===== config.mk =====
export PLATFORM = asap7
export DESIGN_NAME = mem3_sdp_ram
export DESIGN_NICKNAME = d
export VERILOG_FILES = /design/src/rtl/mem3_sdp_ram.sv
export SDC_FILE = /design/constraint.sdc
export NUM_CORES = 1
export LEC_CHECK = 0
export BUFFER_PORTS_ARGS = -buffer_cell BUFx2_ASAP7_75t_R
export CORE_AREA = 2 2 15.9 16.1
export CORNER = BC
export CTS_CLUSTER_DIAMETER = 5
export DETAILED_ROUTE_END_ITERATION = 16
export DIE_AREA = 0 0 17.9 18.1
export PLACE_DENSITY_LB_ADDON = 0.1
export SLEW_MARGIN = 10
export SYNTH_ARGS = -nofsm -noshare
export SYNTH_HDL_FRONTEND = slang
export SYNTH_SLANG_ARGS = --single-unit

===== constraint.sdc =====
# times in ps, capacitances in fF
create_clock -name clk -period 695 [get_ports clk]
set_input_delay 139 -clock clk [delete_from_list [all_inputs] [get_ports clk]]
set_output_delay 139 -clock clk [all_outputs]
set_load 10 [all_outputs]

===== src/rtl/mem3_sdp_ram.sv =====
// -----------------------------------------------------------------------------
// mem3_sdp_ram
//
// Simple dual-port synchronous RAM: one write port and one registered read port
// on a single clock. Used as a small scratch/operand store in the dot-product
// datapath. Producers write vector elements by address, and the consumer reads
// them back one cycle later. Both ports may be active in the same cycle.
//
// Parameters
//   DATA_WIDTH    word width in bits
//   MEM_SIZE      number of storage words
//   ADDR_WIDTH    address bus width (words at or above 2**ADDR_WIDTH are
//                 unreachable when MEM_SIZE is larger)
//
// Ports
//   clk           single clock, rising-edge active
//   rst           asynchronous active-high reset; clears data_out and all words
//   write_en      write strobe
//   write_address write word index; indices >= MEM_SIZE are discarded
//   data_in       write data
//   read_en       read strobe; data_out holds its value while low
//   read_address  read word index; indices >= MEM_SIZE read as 0
//   data_out      registered read data (read-first on same-address collision)
// -----------------------------------------------------------------------------
module mem3_sdp_ram #(
   parameter int unsigned DATA_WIDTH = 8,
   parameter int unsigned MEM_SIZE   = 64,
   parameter int unsigned ADDR_WIDTH = 4
) (
   input  logic                  clk,
   input  logic                  rst,
   input  logic                  write_en,
   input  logic [ADDR_WIDTH-1:0] write_address,
   input  logic [DATA_WIDTH-1:0] data_in,
   input  logic                  read_en,
   input  logic [ADDR_WIDTH-1:0] read_address,
   output logic [DATA_WIDTH-1:0] data_out
);

   // Addresses are widened to 32 bits so they compare cleanly against
   // MEM_SIZE and the storage index regardless of ADDR_WIDTH.
   logic [31:0]           wr_addr_ext;
   logic [31:0]           rd_addr_ext;
   logic                  wr_in_range;
   logic                  rd_in_range;

   logic [DATA_WIDTH-1:0] mem_q [MEM_SIZE];
   logic [DATA_WIDTH-1:0] mem_d [MEM_SIZE];
   logic [DATA_WIDTH-1:0] rd_word;
   logic [DATA_WIDTH-1:0] data_out_q;
   logic [DATA_WIDTH-1:0] data_out_d;

   assign wr_addr_ext = 32'(write_address);
   assign rd_addr_ext = 32'(read_address);
   assign wr_in_range = (wr_addr_ext < MEM_SIZE);
   assign rd_in_range = (rd_addr_ext < MEM_SIZE);

   // Write path: at most one word changes, and only for an in-range address.
   // NOTE: every always_comb output starts from a full default (here the
   // current contents) so no path leaves it unassigned and infers a latch.
   always_comb begin : write_path
      mem_d = mem_q;
      if (write_en && wr_in_range) begin
         for (int unsigned i = 0; i < MEM_SIZE; i++) begin
            if (wr_addr_ext == i) begin
               mem_d[i] = data_in;
            end
         end
      end
   end

   // Read mux works from mem_q, the contents before this edge's write, which
   // is what makes a same-address read/write return the old word.
   always_comb begin : read_mux
      rd_word = '0;
      for (int unsigned i = 0; i < MEM_SIZE; i++) begin
         if (rd_addr_ext == i) begin
            rd_word = mem_q[i];
         end
      end
   end

   always_comb begin : read_path
      data_out_d = data_out_q;
      if (read_en) begin
         data_out_d = rd_in_range ? rd_word : '0;
      end
   end

   // NOTE: the storage must be cleared asynchronously on reset, so it is built
   // from resettable flops rather than a RAM macro (macros cannot be reset).
   // NOTE: sequential state uses non-blocking assignments only, so every flop
   // samples pre-edge values and simulation matches the synthesized hardware.
   always_ff @(posedge clk or posedge rst) begin
      if (rst) begin
         data_out_q <= '0;
         for (int unsigned i = 0; i < MEM_SIZE; i++) begin
            mem_q[i] <= '0;
         end
      end else begin
         data_out_q <= data_out_d;
         mem_q      <= mem_d;
      end
   end

   assign data_out = data_out_q;

endmodule


==> results by group <==
Synth
  – Count of different cell masters after synthesis: 32
  – YS warnings: 1
  – Average cell area after synthesis: around 0.15 um2
  – Mapped Cells: between 600 and 700
  – Area of the mapped netlist: 104.3 um2
  – Sequential share of the synthesized area: between 40% and 50%
  – Asr flop ratio synth: 100.0%
  – Area leader, netlist: DFFASRHQNx1
  – Top area cells in the synthesized netlist: DFFASRHQNx1 (49%), OA21x2 (14%), NAND2x1 (12%), BUFx2 (2.7%), OR3x1 (2.5%)
  – Top cell type's share of synthesized area: around half
  – Yosys reg bits: 136
  – Synth Flop Type: DFFASRHQNx1

Setup path
  – Crit-path max FO: 24
  – WS Path Type: primary input to flip-flop
  – Critical Path AT: between 300 and 400 ps
  – Setup crit end kind: flip-flop
  – Critical Path Start Type: primary input
  – R2R cell count: 6
  – WP data required: between 700 and 800 ps

Clock tree
  – Worst-skew pair later-pin latency: ~65 ps
  – H-tree levels: 4
  – CTS resizes: 0
  – CTS Root Cell: BUFx4
  – CTS sink cnt: 136
  – Post-CTS setup buffers: 0
  – Clk slew on worst S/H paths: ~13 ps
  – Clk buf depth: 2
  – Cts bufs inserted: 17
  – CTS tree: built
  – Hold-fix buffers at CTS: 0

Timing
  – Max Freq: 3.124 GHz
  – WHS: around 40 ps
  – Final Slew Violations: 0
  – RSZ-0062 raised after global routing: false
  – Clock Skews: ~4.8 ps
  – Slew HR: 29.57%
  – Fin crit period: roughly 320 ps
  – PnR worst setup slack: roughly 370 ps
  – Final hold viol count: 0
  – Final worst-path cycle share: a little under half
  – Setup_tns: 0 ps
  – Actual slew at the worst max-slew pin: between 200 and 250 ps
  – Endpoints failing setup: 0

Floorplan
  – IO Pins: 28
  – Die X: roughly 18 um
  – Num rows: slightly above 50
  – DIE HEIGHT: between 15 and 20 um
  – Core ar.: around 190 um2
  – Initial core utilization: around 55%
  – DIE AREA: 324.0 um2

Power and ir drop
  – Peak supply drop: approximately 2.5 mV
  – Lkg Pwr: ~59 nW
  – Pwr/cell area: between 8000 and 9000 mW/mm2

Placement
  – Placed insts: around 900
  – Detailed placer's ending HPWL: ~1600 um
  – Placement Setup Slack: between 300 and 400 ps
  – Gpl congestion: approximately 0.6
  – Port buffer count: 27

Detailed routing
  – WL M4: ~260 um
  – DRC Markers: 0
  – WL per Instance: between 2 and 3 um
  – WL M3: 1221 um
  – Vias: a little over 7000
  – Initial drt markers: around 160
  – ANT nets after route: 0
  – Avg Vias per Cell: just under 8
  – M2 wire length: around 800 um
  – Detailed-route wire length: 2361 um
  – Pre-antenna DRT Iters: 4

Layout
  – Final nets: about 840
  – Share of layout cells above drive strength 1: between 30% and 40%
  – Layout fillers: roughly 980
  – Commonest non-fill, non-tap cell in the layout: NAND2x1
  – Non-filler cells in the finished layout: ~940
  – # diodes: 0
  – Highest-count cells in the layout ignoring fill and taps: NAND2x1 (146), OA21x2 (139), DFFASRHQNx1 (136), TIEHIx1 (136), OR3x1 (30)
  – Layout area overhead: 11.98%
  – Finished Core Util: 61.36%

Status
  – Outcome: completed

Job
  – # Max-Cap Violations: 0

Global routing
  – Largest net degree at the start of global routing: just over 80
  – Via count of the first global-routing pass: 6470
  – Global-route wire length before repair: roughly 3600 um
  – Total grt overflow: 0
  – GRT Overall Usage: under 10%

Hold path
  – Hold Path Class: flip-flop to flip-flop
  – Worst Hold Path Cells: 1
## metrics by stage
step | power [W] | area (um2)
final | 0.0009395 | 116.8
after global routing | 0.0009637 | 116.8
after CTS | 0.0009401 | 116.8
after detailed placement | 0.0006256 | 111.3
after global placement | 0.0006232 | 111.3
after floorplan | 0.0005991 | 110.2
## layer usage
layer | part of all wire (%) | track usage, % | up-vias
M7 | 0 | 0 | -
M3 | 52 | 18.50 | 522
M4 | 11 | 2.500 | 58
M2 | 35 | 20.03 | 4085
M5 | 2.7 | 2.176 | 0
M1 | - | - | 2535
M6 | 0 | 0 | 0
## state kept, by name, summed over array words and instances, names as in the netlist
register and count:
mem_q 128, data_out 8
## kinds of logic after synthesis
| kind of cell | Yosys count | share of synthesized area, % |
|---|---|---|
| simple gates | 244 | 20.86 |
| compound gates | 236 | 24.85 |
| flops | 136 | 49.43 |
| buf+inv | 72 | 4.822 |
| other cells | 1 | 0.04193 |
## path summary, 6_finish.rpt
kind	to	from	slack (ps)
max reg2reg	data_out[2]	mem_q[482]	513
max in group asynchronous	mem_q[484]	rst	456
min in group asynchronous	mem_q[425]	rst	99
max	data_out[3]	read_address[1]	375
min	mem_q[410]	mem_q[410]	40
min reg2reg	mem_q[410]	mem_q[410]	40
## Yosys cell counts (all sizes together), types with 9 or more instances
| cell | n |
|---|---|
| NAND2 | 148 |
| OA21 | 139 |
| DFFASRHQN | 136 |
| BUF | 49 |
| OR3 | 31 |
| AO21 | 26 |
| INV | 23 |
| AND2 | 20 |
| OA211 | 18 |
| OR2 | 17 |
| OA22 | 10 |
| OR4 | 10 |
| AO32 | 9 |
| AOI21 | 9 |
## cell type report
class                      count  area, um2  share of cell area, %
inverter                      23      1.094                 0.9362
tap                          102      2.974                  2.547
clock inverter                11      1.196                  1.024
clock buffer                  21      4.301                  3.682
timing repair buffer          28      2.056                  1.760
tie                          136      5.949                  5.093
sequential                   136      51.55                  44.14
multi-input combinational    480      47.68                  40.82
## report_power, final
| group | internal [W] | switching, W |
|---|---|---|
| combinational | 0.000116 | 0.0000963 |
| clock | 0.000185 | 0.000133 |
| sequential | 0.000360 | 0.0000505 |
## critical path, cell delays in order
cell and delay [ps]:
BUFx2 34, INVx2 44, OR3x1 40, OA33x2 32
AO32x1 26, AO221x1 24, AOI21x1 8
Power figures use the tool's default switching activity.
